--- config.mk ---
export PLATFORM = ihp-sg13g2
export DESIGN_NAME = dual_issue_ctrl
export DESIGN_NICKNAME = d
export VERILOG_FILES = /design/src/rtl/spu_pipe_pkg.sv /design/src/rtl/reg_hazard_cmp.sv /design/src/rtl/dual_issue_ctrl.sv
export SDC_FILE = /design/constraint.sdc
export NUM_CORES = 1
export LEC_CHECK = 0
export BUFFER_PORTS_ARGS = -buffer_cell sg13g2_buf_2
export CAP_MARGIN = 30
export CORE_MARGIN = 20
export CORE_UTILIZATION = 49
export CTS_CLUSTER_DIAMETER = 80
export DETAILED_ROUTE_END_ITERATION = 16
export GPL_ROUTABILITY_DRIVEN = 0
export GPL_TIMING_DRIVEN = 0
export PLACE_DENSITY = 0.89
export SLEW_MARGIN = 10
export SYNTH_ARGS = -nofsm -noshare
export SYNTH_HDL_FRONTEND = slang
export SYNTH_SLANG_ARGS = --single-unit
--- constraint.sdc ---
create_clock -name clk -period 1.8 [get_ports clk]
set_input_delay 0.36 -clock clk [delete_from_list [all_inputs] [get_ports clk]]
set_output_delay 0.36 -clock clk [all_outputs]
set_load 0.02 [all_outputs]
--- src/rtl/spu_pipe_pkg.sv ---
// Shared pipeline definitions for the SPU dual-issue front end: control FSM
// states, default load latency and register-compare helper.
package spu_pipe_pkg;

  localparam int unsigned REG_W        = 7;
  localparam int unsigned LOAD_LAT_DEF = 2;

  typedef enum logic [1:0] {
    ST_RUN   = 2'd0,
    ST_SPLIT = 2'd1,
    ST_STALL = 2'd2
  } ctrl_state_e;

  function automatic logic src_hit(input logic [REG_W-1:0] dst,
                                   input logic [REG_W-1:0] ra,
                                   input logic [REG_W-1:0] rb);
    return (dst == ra) || (dst == rb);
  endfunction

endpackage

--- src/rtl/reg_hazard_cmp.sv ---
// Compares one REG-stage source pair against both EX-stage load destinations.
module reg_hazard_cmp
  import spu_pipe_pkg::*;
(
  input  logic             ex1_load,
  input  logic [REG_W-1:0] ex1_dst,
  input  logic             ex2_load,
  input  logic [REG_W-1:0] ex2_dst,
  input  logic [REG_W-1:0] src_ra,
  input  logic [REG_W-1:0] src_rb,
  output logic             hit
);

  assign hit = (ex1_load & src_hit(ex1_dst, src_ra, src_rb)) |
               (ex2_load & src_hit(ex2_dst, src_ra, src_rb));

endmodule

--- src/rtl/dual_issue_ctrl.sv ---
// Dual-issue REG->EX control: load-use bubbles, in-pair conflict splitting,
// branch flush. Outputs are decided combinationally in the current cycle.
module dual_issue_ctrl
  import spu_pipe_pkg::*;
#(
  parameter int unsigned LOAD_LAT = LOAD_LAT_DEF
) (
  input  logic             clk,
  input  logic             reset,
  input  logic             valid_REG1,
  input  logic             valid_REG2,
  input  logic             regWriteEnable_REG1,
  input  logic             regWriteEnable_REG2,
  input  logic             memRead_REG1,
  input  logic             memRead_REG2,
  input  logic             memWrite_REG1,
  input  logic             memWrite_REG2,
  input  logic [REG_W-1:0] writeRegister_REG1,
  input  logic [REG_W-1:0] writeRegister_REG2,
  input  logic [REG_W-1:0] readRegisterRA_REG1,
  input  logic [REG_W-1:0] readRegisterRA_REG2,
  input  logic [REG_W-1:0] readRegisterRB_REG1,
  input  logic [REG_W-1:0] readRegisterRB_REG2,
  input  logic             memRead_EX1,
  input  logic             memRead_EX2,
  input  logic             regWriteEnable_EX1,
  input  logic             regWriteEnable_EX2,
  input  logic [REG_W-1:0] writeRegister_EX1,
  input  logic [REG_W-1:0] writeRegister_EX2,
  input  logic             flush_EX,
  output logic             issue_EX1,
  output logic             issue_EX2,
  output logic             hold_REG,
  output logic [1:0]       ctrl_state
);

  localparam logic [2:0] STALL_CNT = 3'(LOAD_LAT - 1);
  localparam logic       MULTI_LAT = (LOAD_LAT > 1);

  ctrl_state_e state_q, state_d;
  logic [2:0]  cnt_q, cnt_d;
  logic        pend2_q, pend2_d;
  logic        issue1_s, issue2_s, hold_s;
  logic        ex1_load_s, ex2_load_s, hit1_s, hit2_s;
  logic        haz1_s, haz2_s, pair_conflict_s;

  assign ex1_load_s = memRead_EX1 & regWriteEnable_EX1;
  assign ex2_load_s = memRead_EX2 & regWriteEnable_EX2;

  reg_hazard_cmp u_cmp1 (
    .ex1_load (ex1_load_s), .ex1_dst (writeRegister_EX1),
    .ex2_load (ex2_load_s), .ex2_dst (writeRegister_EX2),
    .src_ra   (readRegisterRA_REG1), .src_rb (readRegisterRB_REG1),
    .hit      (hit1_s)
  );

  reg_hazard_cmp u_cmp2 (
    .ex1_load (ex1_load_s), .ex1_dst (writeRegister_EX1),
    .ex2_load (ex2_load_s), .ex2_dst (writeRegister_EX2),
    .src_ra   (readRegisterRA_REG2), .src_rb (readRegisterRB_REG2),
    .hit      (hit2_s)
  );

  assign haz1_s = valid_REG1 & hit1_s;
  assign haz2_s = valid_REG2 & hit2_s;

  // Slot 2 cannot issue alongside slot 1 if it depends on it or contends for memory.
  assign pair_conflict_s = valid_REG1 & valid_REG2 &
      ((regWriteEnable_REG1 &
        src_hit(writeRegister_REG1, readRegisterRA_REG2, readRegisterRB_REG2)) |
       (regWriteEnable_REG1 & regWriteEnable_REG2 &
        (writeRegister_REG1 == writeRegister_REG2)) |
       ((memRead_REG1 | memWrite_REG1) & (memRead_REG2 | memWrite_REG2)));

  always_ff @(posedge clk or negedge reset) begin
    if (!reset) begin
      state_q <= ST_RUN;
      cnt_q   <= 3'd0;
      pend2_q <= 1'b0;
    end else begin
      state_q <= state_d;
      cnt_q   <= cnt_d;
      pend2_q <= pend2_d;
    end
  end

  always_comb begin
    state_d  = state_q;
    cnt_d    = cnt_q;
    pend2_d  = pend2_q;
    issue1_s = 1'b0;
    issue2_s = 1'b0;
    hold_s   = 1'b0;
    if (flush_EX) begin
      state_d = ST_RUN;
      cnt_d   = 3'd0;
      pend2_d = 1'b0;
    end else begin
      case (state_q)
        ST_RUN: begin
          if (haz1_s | haz2_s) begin
            hold_s  = 1'b1;
            pend2_d = 1'b0;
            if (MULTI_LAT) begin
              state_d = ST_STALL;
              cnt_d   = STALL_CNT;
            end else begin
              state_d = ST_RUN;
            end
          end else if (pair_conflict_s) begin
            issue1_s = 1'b1;
            hold_s   = 1'b1;
            state_d  = ST_SPLIT;
          end else begin
            issue1_s = valid_REG1;
            issue2_s = valid_REG2;
          end
        end
        ST_SPLIT: begin
          if (haz2_s) begin
            hold_s  = 1'b1;
            pend2_d = 1'b1;
            if (MULTI_LAT) begin
              state_d = ST_STALL;
              cnt_d   = STALL_CNT;
            end else begin
              state_d = ST_SPLIT;
            end
          end else begin
            issue2_s = valid_REG2;
            pend2_d  = 1'b0;
            state_d  = ST_RUN;
          end
        end
        ST_STALL: begin
          hold_s = 1'b1;
          // A zero count is unreachable; treating it as the last bubble keeps the FSM from wrapping.
          if (cnt_q <= 3'd1) begin
            cnt_d   = 3'd0;
            pend2_d = 1'b0;
            state_d = pend2_q ? ST_SPLIT : ST_RUN;
          end else begin
            cnt_d = cnt_q - 3'd1;
          end
        end
        default: begin
          state_d = ST_RUN;
          cnt_d   = 3'd0;
          pend2_d = 1'b0;
        end
      endcase
    end
  end

  assign issue_EX1  = reset & issue1_s;
  assign issue_EX2  = reset & issue2_s;
  assign hold_REG   = reset & hold_s;
  assign ctrl_state = state_q;

endmodule

Yosys cells after proc, flatten, opt, wreduce, memory -nomap -nowiden
Index checks and enable logic that the tools add are counted.
- RAM bits: 0
- memories: 0
- input bits: 71
- ROM bits: 0
- bits in latches: 0
- word-level logic and storage cells: 85
- flip-flop bits (word level): 6
- reduce and logical (&&, ||, !) cells: 9
- $add $sub $neg: 1
- div/mod/pow operators: 0
- multiply operators: 0
- mux-type cells: 30
- shifts and indexed selects: 0
- bitwise operators: 24
- equal/unequal tests: 17
- order comparisons: 1
- operator list (operator ; number):
    7-bit == test ; 11
    1-bit bitwise AND ; 17
    1-bit 2-to-1 mux ; 16
    3-bit 2-to-1 mux ; 4
    2-bit 2-to-1 mux ; 5
    3-bit inequality test, second input constant ; 3
    3-bit one-hot mux with 3 select lines ; 1
    1-bit bitwise OR ; 7
    1-bit one-hot mux with 3 select lines ; 2
    2-bit one-hot mux with 3 select lines ; 1
    2-bit AND reduction ; 3
    1-bit logical OR ; 5
    4-bit inequality test, second input constant ; 1
    3-bit by 1-bit less-or-equal comparator with 1-bit output, second input constant ; 1
    3-bit by 1-bit subtractor with 3-bit output, second input constant ; 1
    2-bit by 1-bit == test with 1-bit output, second input constant ; 1
    2-bit == test, second input constant ; 1
    2-bit zero test ; 1
    1-bit one-hot mux with 2 select lines ; 1

Depth between registers and ports, before layout
Gate-level depths: netlist of run 1.
- word-level depth: 11
- depth in mapped cells: 8
- depth with buffers taken out: 7

Cells and area by module
From an unflattened synthesis of run 1, not the netlist that was laid out.
- cell total of the unflattened synthesis: 163
- area total of the unflattened synthesis: 2206.2 µm²
- by module, submodules not included (module ; seq. area each (µm²) ; area each (µm²) ; times used ; cells an instance):
    dual_issue_ctrl ; 293.9 ; 1168.4 ; 1 ; 85
    reg_hazard_cmp ; 0.0 ; 518.9 ; 2 ; 39

Worst setup path before layout of run 1
Ideal clock, no wire load.
- kind: input -> output
- from: input port readRegisterRB_REG2[1]
- to: output port issue_EX1
- stages: 8
- path slack: 166 ps
- arrival time: 1274 ps
- path through: xor2_1 nor4_1 a22oi_1 nand3b_1 and2_1 buf_4 nand3_1 nor4_1
- cells in the longest elaborated chain, start to end: 11
- elaborated cells between the ends (all ways): 20
- classes of those cells: 3 x eq/ne; 4 x mux; 10 x bitwise; 3 x reduce/logical
- ends and longest elaborated chain (element ; RTL line ; source):
    start, declared ; dual_issue_ctrl.sv:23 ; input logic [REG_W-1:0] readRegisterRB_REG2,
    7-bit == test ; spu_pipe_pkg.sv:17 ; return (dst == ra) || (dst == rb);
    1-bit logical OR ; spu_pipe_pkg.sv:17 ;
    1-bit bitwise AND ; dual_issue_ctrl.sv:69 ; ((regWriteEnable_REG1 &
    1-bit bitwise OR ; dual_issue_ctrl.sv:70 ; src_hit(writeRegister_REG1, readRegisterRA_REG2, readRegisterRB_REG2)) |
    1-bit bitwise OR ; dual_issue_ctrl.sv:72 ; (writeRegister_REG1 == writeRegister_REG2)) |
    1-bit bitwise AND ; dual_issue_ctrl.sv:68 ; assign pair_conflict_s = valid_REG1 & valid_REG2 &
    1-bit 2-to-1 mux ; dual_issue_ctrl.sv:110 ; end else if (pair_conflict_s) begin
    1-bit 2-to-1 mux (*) ; dual_issue_ctrl.sv:101 ; if (haz1_s | haz2_s) begin
    1-bit 2-to-1 mux (*) ; dual_issue_ctrl.sv:99 ; case (state_q)
    1-bit 2-to-1 mux (*) ; dual_issue_ctrl.sv:94 ; if (flush_EX) begin
    1-bit bitwise AND (*) ; dual_issue_ctrl.sv:155 ; assign issue_EX1 = reset & issue1_s;
    end, declared ; dual_issue_ctrl.sv:31 ; output logic issue_EX1,
Mark *: on every way between the ends. The rest lies on a longest branch, timed or not.

Final worst setup path of run 1
- from: input port writeRegister_EX2[4]
- to: output port hold_REG
- cells in the longest elaborated chain, start to end: 10
- elaborated cells between the ends (all ways): 18
- classes of those cells: 4 x eq/ne; 4 x mux; 8 x bitwise; 2 x reduce/logical
- ends and longest elaborated chain (element ; RTL line ; source):
    start, declared ; dual_issue_ctrl.sv:29 ; input logic [REG_W-1:0] writeRegister_EX2,
    7-bit == test ; spu_pipe_pkg.sv:17 ;
    1-bit logical OR ; spu_pipe_pkg.sv:17 ;
    1-bit bitwise AND ; reg_hazard_cmp.sv:15 ; (ex2_load & src_hit(ex2_dst, src_ra, src_rb));
    1-bit bitwise OR ; reg_hazard_cmp.sv:14 ; assign hit = (ex1_load & src_hit(ex1_dst, src_ra, src_rb)) |
    1-bit bitwise AND (on tied branches) ; dual_issue_ctrl.sv:64, dual_issue_ctrl.sv:65 ;
    1-bit bitwise OR ; dual_issue_ctrl.sv:101 ;
    1-bit 2-to-1 mux ; dual_issue_ctrl.sv:101 ;
    1-bit one-hot mux with 3 select lines (*) ; dual_issue_ctrl.sv:99 ;
    1-bit 2-to-1 mux (*) ; dual_issue_ctrl.sv:94 ;
    1-bit bitwise AND (*) ; dual_issue_ctrl.sv:157 ; assign hold_REG = reset & hold_s;
    end, declared ; dual_issue_ctrl.sv:33 ; output logic hold_REG,
Marked as above.

==> results of run 1 <==
==> cells in the final DEF (no fill, tap or decap), types with 6 or more instances in the layout <==
cell       n
buf_1     22
buf_16     7
buf_2     51
buf_8     17
dfrbpq_1   6
nor3_1     8
nor4_1     7
nor4_2     7
xnor2_1    7
xor2_1    71
==> final cells by class <==
| cell class | instances | area (um^2) | area share (%) |
|---|---|---|---|
| inverters | 5 | 27.2 | 0.726 |
| clock buffers | 3 | 27.2 | 0.726 |
| plain buffers | 1 | 7.26 | 0.194 |
| repair buffers | 97 | 1360 | 36.4 |
| flip-flops and latches | 6 | 294 | 7.84 |
| multi-input cells | 155 | 2030 | 54.1 |
==> worst max-delay path, stage by stage <==
cell      delay, ns
buf_4          0.08
xor2_1         0.12
nor4_1         0.23
a22oi_1        0.19
nand2b_1       0.12
a21o_2         0.17
nand4_1        0.06
and3_1         0.15
buf_8          0.09
==> kinds of logic (layout without fill, tap and decap cells) <==
family	count (synthesis)	in the layout	share of synthesized area, %
AOI/OAI and AO/OA	17	17	8.12
DFF	6	6	13.0
and+or+nand+nor	60	60	26.4
buffers and inverters	7	106	2.17
xor gates and xnor gates	78	78	50.2
==> routing by layer <==
layer / up-vias / track usage, %
Metal1: 791 / -
Metal4: 0 / 0.517
Metal3: 174 / 11.6
Metal5: - / 0
Metal2: 824 / 23.1
==> final timing paths <==
kind	from	end	slack (ns)
min reg2reg	pend2_q	ctrl_state[0]	0.32
min	pend2_q	ctrl_state[0]	0.32
max reg2reg	ctrl_state[0]	cnt_q[1]	0.76
max in group asynchronous	reset	ctrl_state[1]	1.33
max	writeRegister_EX2[4]	hold_REG	-0.13
min in group asynchronous	reset	cnt_q[0]	0.45
==> flip-flops by register name, indices dropped and copies added, names as in the netlist <==
name        count
ctrl_state      2
cnt_q           3
pend2_q         1
==> power breakdown <==
| part | switching (mW) | total (mW) | internal, mW |
|---|---|---|---|
| Sequential | 0.000741 | 0.183 | 0.182 |
| Combinational | 0.130 | 0.297 | 0.167 |
| Clock | 0.0287 | 0.0614 | 0.0327 |
==> stage by stage <==
stage / hold slack [ns] / setup slack [ns]
2_1_floorplan: 0.277 / 0.166
3_3_place_gp: 0.305 / -0.0295
3_5_place_dp: 0.308 / -0.0442
4_1_cts: 0.319 / 0.0141
5_1_grt: 0.355 / -0.236
6_report: 0.318 / -0.130
==> timing repair <==
item                                    4_1_cts  5_1_grt
endpoints found under the setup margin        2        6
pin swaps                                     9       37
setup buffers                                21        8
gates resized for setup                      11       56
cloned                                        0        0
==> results.cfg, run 1 <==
[outcome]
status = finished with violations
violations = setup timing

[min_path]
hold_class = reg -> reg
whs_path_depth = 2

[grt]
grtUsageTotal_pct = 8.43
grt_pass1_vias = 1476
grt_antenna_before_repair = 0
grt_pass1_wl_um = 10300
overflow = 0
grt_start_max_net_pins = 9

[placement]
dp.cells = 244
numPortBuffers = 75
place_area_mm2 = 0.00294
place_hpwl_um = 5610

[power_and_ir_drop]
power_uw = 541
powerDensity_mw_per_mm2 = 144
power.leakage_nw = 83.4
ir_drop_v = 0.000829

[die]
tap_cells = 0
start_util_pct = 52.2
core-area_mm2 = 0.00432
rows = 17
die_w_um = 108
pin_count = 76
die_area_mm2 = 0.0116
die_height_um = 108

[timing]
finalHoldViolCount = 0
setup_tns_ns = -0.564
relSlewSlack_pct = 91.3
min_period_over_period_pct = 107
fmax_mhz = 518
clock_skew_ns = 0.000372
worst_slew_pin_slew_ns = 0.218
setup_viol_count_final = 6
layout_setup_ws_ns = -0.130
drv_fanout = 0
rsz0062_at_grt = yes
period_needed_ns = 1.93
drv_slew = 0

[logic_synthesis]
avgSynthCellArea_um2 = 13.4
synth_seq_cells = 6
ys.flop_type = dfrbpq_1
ys_top_cells_by_count = xor2_1 (71), nor4_1 (14), nor3_1 (13)
yosysTopAreaCell = xor2_1
synth.area.top_cells = xor2_1 (46%), dfrbpq_1 (13%), nor4_1 (6.8%)
syn-num-nets = 239
syn-cell-area_mm2 = 0.00225
ys_types = 25
ys_seq_area_share_pct = 13.0
synthesis.instances = 168
ys_warn_count = 1
yosysTopAreaCellShare_pct = 45.7
yosysMostFrequentCell = xor2_1

[detailed_routing]
wl_metal4_um = 1420
wire_per_inst_um = 36.7
dr.pass1.iters = 4
drc = 0
viasPerCell = 6.70
wl_metal3_um = 3850
highest_layer = Metal4
drtAntennaViolNets = 0
drt_wl_total_um = 9790
vias = 1789
first_iter_violations = 229
wl_metal2_um = 4520

[critical_path]
crit_path_max_fanout = 6
arrival_ns = 1.57
cp-end-kind = primary output
path_class = in -> out
start_kind = input pin
rr_worst_depth = 6
cp_data_required_time_ns = 1.44

[clocking]
clkLatencyLatePin_ns = 0.14
numCtsBuffers = 3
clock_sinks = 6
cts.clk_slew.worst_paths_ns = 0.04
clock_path_buffers = 2
htreeDepth = 1
root_buffer = buf_2
hold_buffers = 0
cts_tree = done

[finish]
drive_above_1_share_pct = 36.0
antenna_cells = 0
fillCellCount = 118
utilization_pct = 86.8
syn_to_final_growth_pct = 66.4
nets = 340
post-route-cell-area_mm2 = 0.00375
fin_cells = 267

[flow_run]
maxCapViolations = 0
Power figures use the tool's default switching activity.
==> run 2: changes to the inputs <==
--- a/config.mk
+++ b/config.mk
@@ -14,6 +14,7 @@
 export GPL_ROUTABILITY_DRIVEN = 0
 export GPL_TIMING_DRIVEN = 0
 export PLACE_DENSITY = 0.89
+export RECOVER_POWER = 50
 export SLEW_MARGIN = 10
 export SYNTH_ARGS = -nofsm -noshare
 export SYNTH_HDL_FRONTEND = slang
==> results.cfg, run 2 (synthesis gave the netlist of run 1 again) <==
[outcome]
status = finished with violations
violations = setup timing

[finish]
regMostFlops = cnt_q
post-route-cell-area_mm2 = 0.00375
final_cell_mix = xor2_1 (71), buf_2 (49), buf_1 (24), buf_8 (17), nor3_1 (8)
largest_reg_flops = 3
nets = 340
syn_to_final_growth_pct = 66.3
antenna_cells = 0
drive_above_1_share_pct = 35.2
final_common_cell = xor2_1

[grt]
grt_start_max_net_pins = 9
grt_pass1_wl_um = 10300
grt_antenna_before_repair = 0
grt_pass1_vias = 1476
overflow = 0
grtUsageTotal_pct = 8.43

[power_and_ir_drop]
p_switching_uw = 159
power.leakage_nw = 83.3
power_frac_seq_pct = 33.8
p_int_uw = 381
power.share.clock_pct = 11.4
ir_drop_v = 0.000829
comb_power_share_pct = 54.9
power_uw = 541
switching_share_pct = 29.5
powerDensity_mw_per_mm2 = 144

[detailed_routing]
wire_per_inst_um = 36.8
wl_metal3_um = 3870
wl_metal4_um = 1420
wl_metal2_um = 4520
vias = 1779
drtAntennaViolNets = 0
viasPerCell = 6.66
drc = 0
drt_wl_total_um = 9820
dr.pass1.iters = 4
first_iter_violations = 197

[timing]
drv_fanout = 0
setup_viol_count_final = 6
period_needed_ns = 1.94
finalHoldViolCount = 0
clock_skew_ns = 0.000594
fmax_mhz = 517
relSlewSlack_pct = 91.2
worst_slew_pin_slew_ns = 0.220
fin_worst_hold_slack_ns = 0.317
drv_slew = 0
layout_setup_ws_ns = -0.136
min_period_over_period_pct = 108
rsz0062_at_grt = yes

[critical_path]
crit_slowest_cell = nor4_1
cp_data_required_time_ns = 1.44
reg2reg_from = ctrl_state[0]
arrival_ns = 1.58
rr_worst_depth = 6
crit_chain = buf_4, xor2_1, nor4_1, a22oi_1, nand2b_1, a21o_2, nand4_1, and3_1, buf_8
start_kind = input pin
reg2reg_to = cnt_q[1]
crit_path_max_fanout = 6
path_class = in -> out
cp-end-kind = primary output
cp_slowest_stage_delay_ns = 0.23
r2r_slack_ns = 0.77

[clocking]
clock_sinks = 6
root_buffer = buf_2
cts_tree = done
clkLatencyLatePin_ns = 0.14
cts.clk_slew.worst_paths_ns = 0.04
htreeDepth = 1
clock_path_buffers = 2
numCtsBuffers = 3
hold_buffers = 0

[min_path]
min_from = pend2_q
min_to = ctrl_state[0]
whs_path_depth = 2
hold_class = reg -> reg

[die]
tap_cells = 0
core-area_mm2 = 0.00432
die_w_um = 108
rows = 17
start_util_pct = 52.2
pin_count = 76
die_height_um = 108
die_area_mm2 = 0.0116

[placement]
dp_slack_ns = -0.0442
numPortBuffers = 75
place_area_mm2 = 0.00294
place_hpwl_um = 5610

[flow_run]
maxCapViolations = 0
run 2: worst max-delay path by stage:
stage                                       from   endpoint  slack, ns  cells after the start
after floorplan           readRegisterRB_REG2[1]  issue_EX1       0.17                      8
after global placement      writeRegister_EX2[6]   hold_REG      -0.03                     10
after detailed placement    writeRegister_EX1[2]   hold_REG      -0.04                     10
after CTS                   writeRegister_EX1[6]   hold_REG       0.01                      9
after global routing        writeRegister_EX1[6]   cnt_q[2]      -0.24                     15
final                       writeRegister_EX2[4]   hold_REG      -0.14                      9
run 2: routing by layer:
metal / up-vias / share of wire (%) / GRT usage [%]
Metal2: 815 / 46 / 23.1
Metal5: - / 0 / 0
Metal4: 0 / 15 / 0.517
Metal3: 173 / 39 / 11.6
Metal1: 791 / - / -
run 2: final cells by class:
cell class	instances	area (um^2)
Clock buffer	3	27.2
Inverter	5	27.2
Multi-Input combinational cell	155	2030
Timing Repair Buffer	97	1360
Sequential cell	6	294
Buffer	1	7.26
Fill cell	120	572
run 2: power groups by stage:
| stage | clock network, mW | registers, mW | logic, mW |
|---|---|---|---|
| after floorplan | 0 | 0.185 | 0.101 |
| after global placement | 0 | 0.185 | 0.200 |
| after detailed placement | 0 | 0.185 | 0.205 |
| after CTS | 0.0630 | 0.182 | 0.215 |
| after global routing | 0.0698 | 0.182 | 0.308 |
| final | 0.0614 | 0.183 | 0.297 |
run 2: metrics by stage:
step	utilization [%]	std cells	setup TNS, ns
final	86.8	267	-0.593
after global routing	86.8	267	-1.04
after floorplan	-	168	0
after global placement	67.9	243	-0.0295
after detailed placement	68.1	244	-0.0518
after CTS	74.0	267	0
run 2: what timing repair did:
item | in CTS | in global routing
endpoints found under the setup margin | 2 | 6
pin swaps | 9 | 37
gates cloned | 0 | 0
setup buffers | 21 | 8
gates resized for setup | 11 | 56
run 2: critical path: cells and delay by family:
kind,cells,cell delay [ns]
AO/OA/AOI/OAI,2,0.37
XOR/XNOR,1,0.12
buffers and inverters,2,0.17
AND/OR/NAND/NOR,4,0.56
==> run 3: changes to the inputs <==
--- a/config.mk
+++ b/config.mk
@@ -5,10 +5,11 @@
 export SDC_FILE = /design/constraint.sdc
 export NUM_CORES = 1
 export LEC_CHECK = 0
+export ABC_AREA = 1
 export BUFFER_PORTS_ARGS = -buffer_cell sg13g2_buf_2
 export CAP_MARGIN = 30
 export CORE_MARGIN = 20
-export CORE_UTILIZATION = 49
+export CORE_UTILIZATION = 51
 export CTS_CLUSTER_DIAMETER = 80
 export DETAILED_ROUTE_END_ITERATION = 16
 export GPL_ROUTABILITY_DRIVEN = 0
==> results.cfg, run 3 <==
[outcome]
status = finished clean

[logic_synthesis]
yosysMostFrequentCell = nand2_1
syn-num-nets = 315
ys_warn_count = 1
ys_top_cells_by_count = nand2_1 (56), xnor2_1 (50), nor2_1 (34)
synth.area.top_cells = xnor2_1 (28%), nand2_1 (15%), dfrbpq_1 (11%)
ys_seq_area_share_pct = 11.2
ys.flop_type = dfrbpq_1
yosysTopAreaCellShare_pct = 27.5
syn-cell-area_mm2 = 0.00263
avgSynthCellArea_um2 = 10.8
synthesis.instances = 244
ys_types = 20
yosysTopAreaCell = xnor2_1
synth_seq_cells = 6

[critical_path]
reg2reg_from = ctrl_state[0]
reg2reg_to = cnt_q[2]
cp-end-kind = primary output
rr_worst_depth = 7
arrival_ns = 1.35
cp_data_required_time_ns = 1.44
crit_path_max_fanout = 5
path_class = in -> out
start_kind = input pin
r2r_slack_ns = 0.88

[clocking]
cts_tree = done
clkLatencyLatePin_ns = 0.16
root_buffer = buf_4
clock_path_buffers = 2
cts.clk_slew.worst_paths_ns = 0.03
clock_sinks = 6
hold_buffers = 0
htreeDepth = 1
numCtsBuffers = 3

[finish]
antenna_cells = 0
drive_above_1_share_pct = 30.9
syn_to_final_growth_pct = 29.3
multiInputGateArea_mm2 = 0.00226
final_common_cell = buf_2
largest_reg_flops = 3
regMostFlops = cnt_q
seq_area_um2 = 294
final_cell_mix = buf_2 (74), nand2_1 (54), xnor2_1 (50), nor2_1 (32), inv_1 (20)
fillCellCount = 282
nets = 397

[die]
core-area_mm2 = 0.00487
tap_cells = 0
die_w_um = 112
die_area_mm2 = 0.0125
start_util_pct = 54.1
die_height_um = 112
rows = 18
pin_count = 76

[detailed_routing]
drtAntennaViolNets = 0
wl_metal3_um = 2850
drc = 0
wl_metal2_um = 3930
wl_metal4_um = 146
wire_per_inst_um = 21.4
first_iter_violations = 77
dr.pass1.iters = 4
vias = 1618
drt_wl_total_um = 6930
viasPerCell = 4.99

[timing]
clock_skew_ns = 0.00121
fmax_mhz = 584
drv_slew = 0
worst_slew_pin_slew_ns = 0.199
rsz0062_at_grt = yes
fin_worst_hold_slack_ns = 0.298
min_period_over_period_pct = 95.1
period_needed_ns = 1.71
layout_setup_ws_ns = 0.0880
finalHoldViolCount = 0
relSlewSlack_pct = 92.1
drv_fanout = 0
setup_viol_count_final = 0

[placement]
place_hpwl_um = 6140
numPortBuffers = 75
dp_slack_ns = 0.0620

[flow_run]
maxCapViolations = 0

[grt]
grt_pass1_vias = 1684
grtUsageTotal_pct = 7.63
grt_antenna_before_repair = 0
grt_start_max_net_pins = 9
overflow = 0
grt_pass1_wl_um = 10500

[power_and_ir_drop]
p_int_uw = 370
powerDensity_mw_per_mm2 = 156
power_frac_seq_pct = 36.0
switching_share_pct = 30.3
p_switching_uw = 161
power.leakage_nw = 107
power.share.clock_pct = 17.1
power_uw = 531
ir_drop_v = 0.000891
comb_power_share_pct = 46.9

[min_path]
whs_path_depth = 2
min_from = pend2_q
min_to = pend2_q
hold_class = reg -> reg
## run 3: cell count changes after synthesis, moves of 14 or more
cell and change:
xor2_1 -53, nor2_1 +28, nor4_1 -14, xnor2_1 +43, nand2_1 +54, inv_1 +15
## run 3: power groups by stage
stage                     clock network [mW]  logic (mW)  registers [mW]
after floorplan                            0       0.131           0.193
after global placement                     0       0.236           0.192
after detailed placement                   0       0.244           0.193
after CTS                             0.0922       0.244           0.191
after global routing                  0.0987       0.275           0.191
final                                 0.0906       0.249           0.191
## run 3: critical path, stage by stage
cell and delay (ns):
buf_2 0.11, xnor2_1 0.12, nand2_1 0.08, nor2_2 0.07, nand2_1 0.06, nand2_1 0.05
nand2_2 0.05, nand2_2 0.05, nand2_2 0.08, nand2_2 0.05, nor2_2 0.04, nand2_2 0.04
nand2_2 0.05, a21oi_2 0.05, buf_2 0.10
## run 3: metal layers
metal	up-vias	global-route usage, %	share of wire [%]
Metal3	29	11.5	41
Metal5	-	0	0
Metal4	0	0.0392	2.1
Metal2	671	20.1	57
Metal1	918	-	-
## run 3: cell families (layout without fill, tap and decap cells)
family	Yosys count	in the layout	synth area share, %
simple gates	140	140	43.3
xor+xnor	68	68	37.5
compound gates	9	9	3.65
flops	6	6	11.2
buf+inv	21	101	4.41
## run 3: worst max-delay path by stage
stage	start	end	slack (ns)	depth (start not counted)
floorplan	writeRegister_EX2[5]	issue_EX2	0.36	12
global placement	writeRegister_EX1[3]	hold_REG	0.09	15
detailed placement	writeRegister_EX1[3]	hold_REG	0.06	15
CTS	writeRegister_EX1[3]	hold_REG	0.06	15
global route	writeRegister_EX2[2]	issue_EX2	-0.04	14
finish	writeRegister_EX1[3]	hold_REG	0.09	15
## run 3: layout make-up
class,instances,area share (%)
sequential,6,8.63
multi-input combinational,217,66.3
clock buffer,3,1.28
inverter,21,3.41
timing repair buffer,77,20.4
## run 3: per-stage QoR
step	setup TNS (ns)	util, %	area, um^2	std cells
global route	-0.0781	70.0	3410	324
global placement	0	68.1	3310	319
floorplan	0	-	2630	244
detailed placement	0	68.1	3310	319
finish	0	70.0	3410	324
CTS	0	69.0	3360	322
## run 3: what timing repair did
item                       CTS  global route
setup buffers                0             2
gates resized for setup      0             7
setup endpoints to repair    0             3
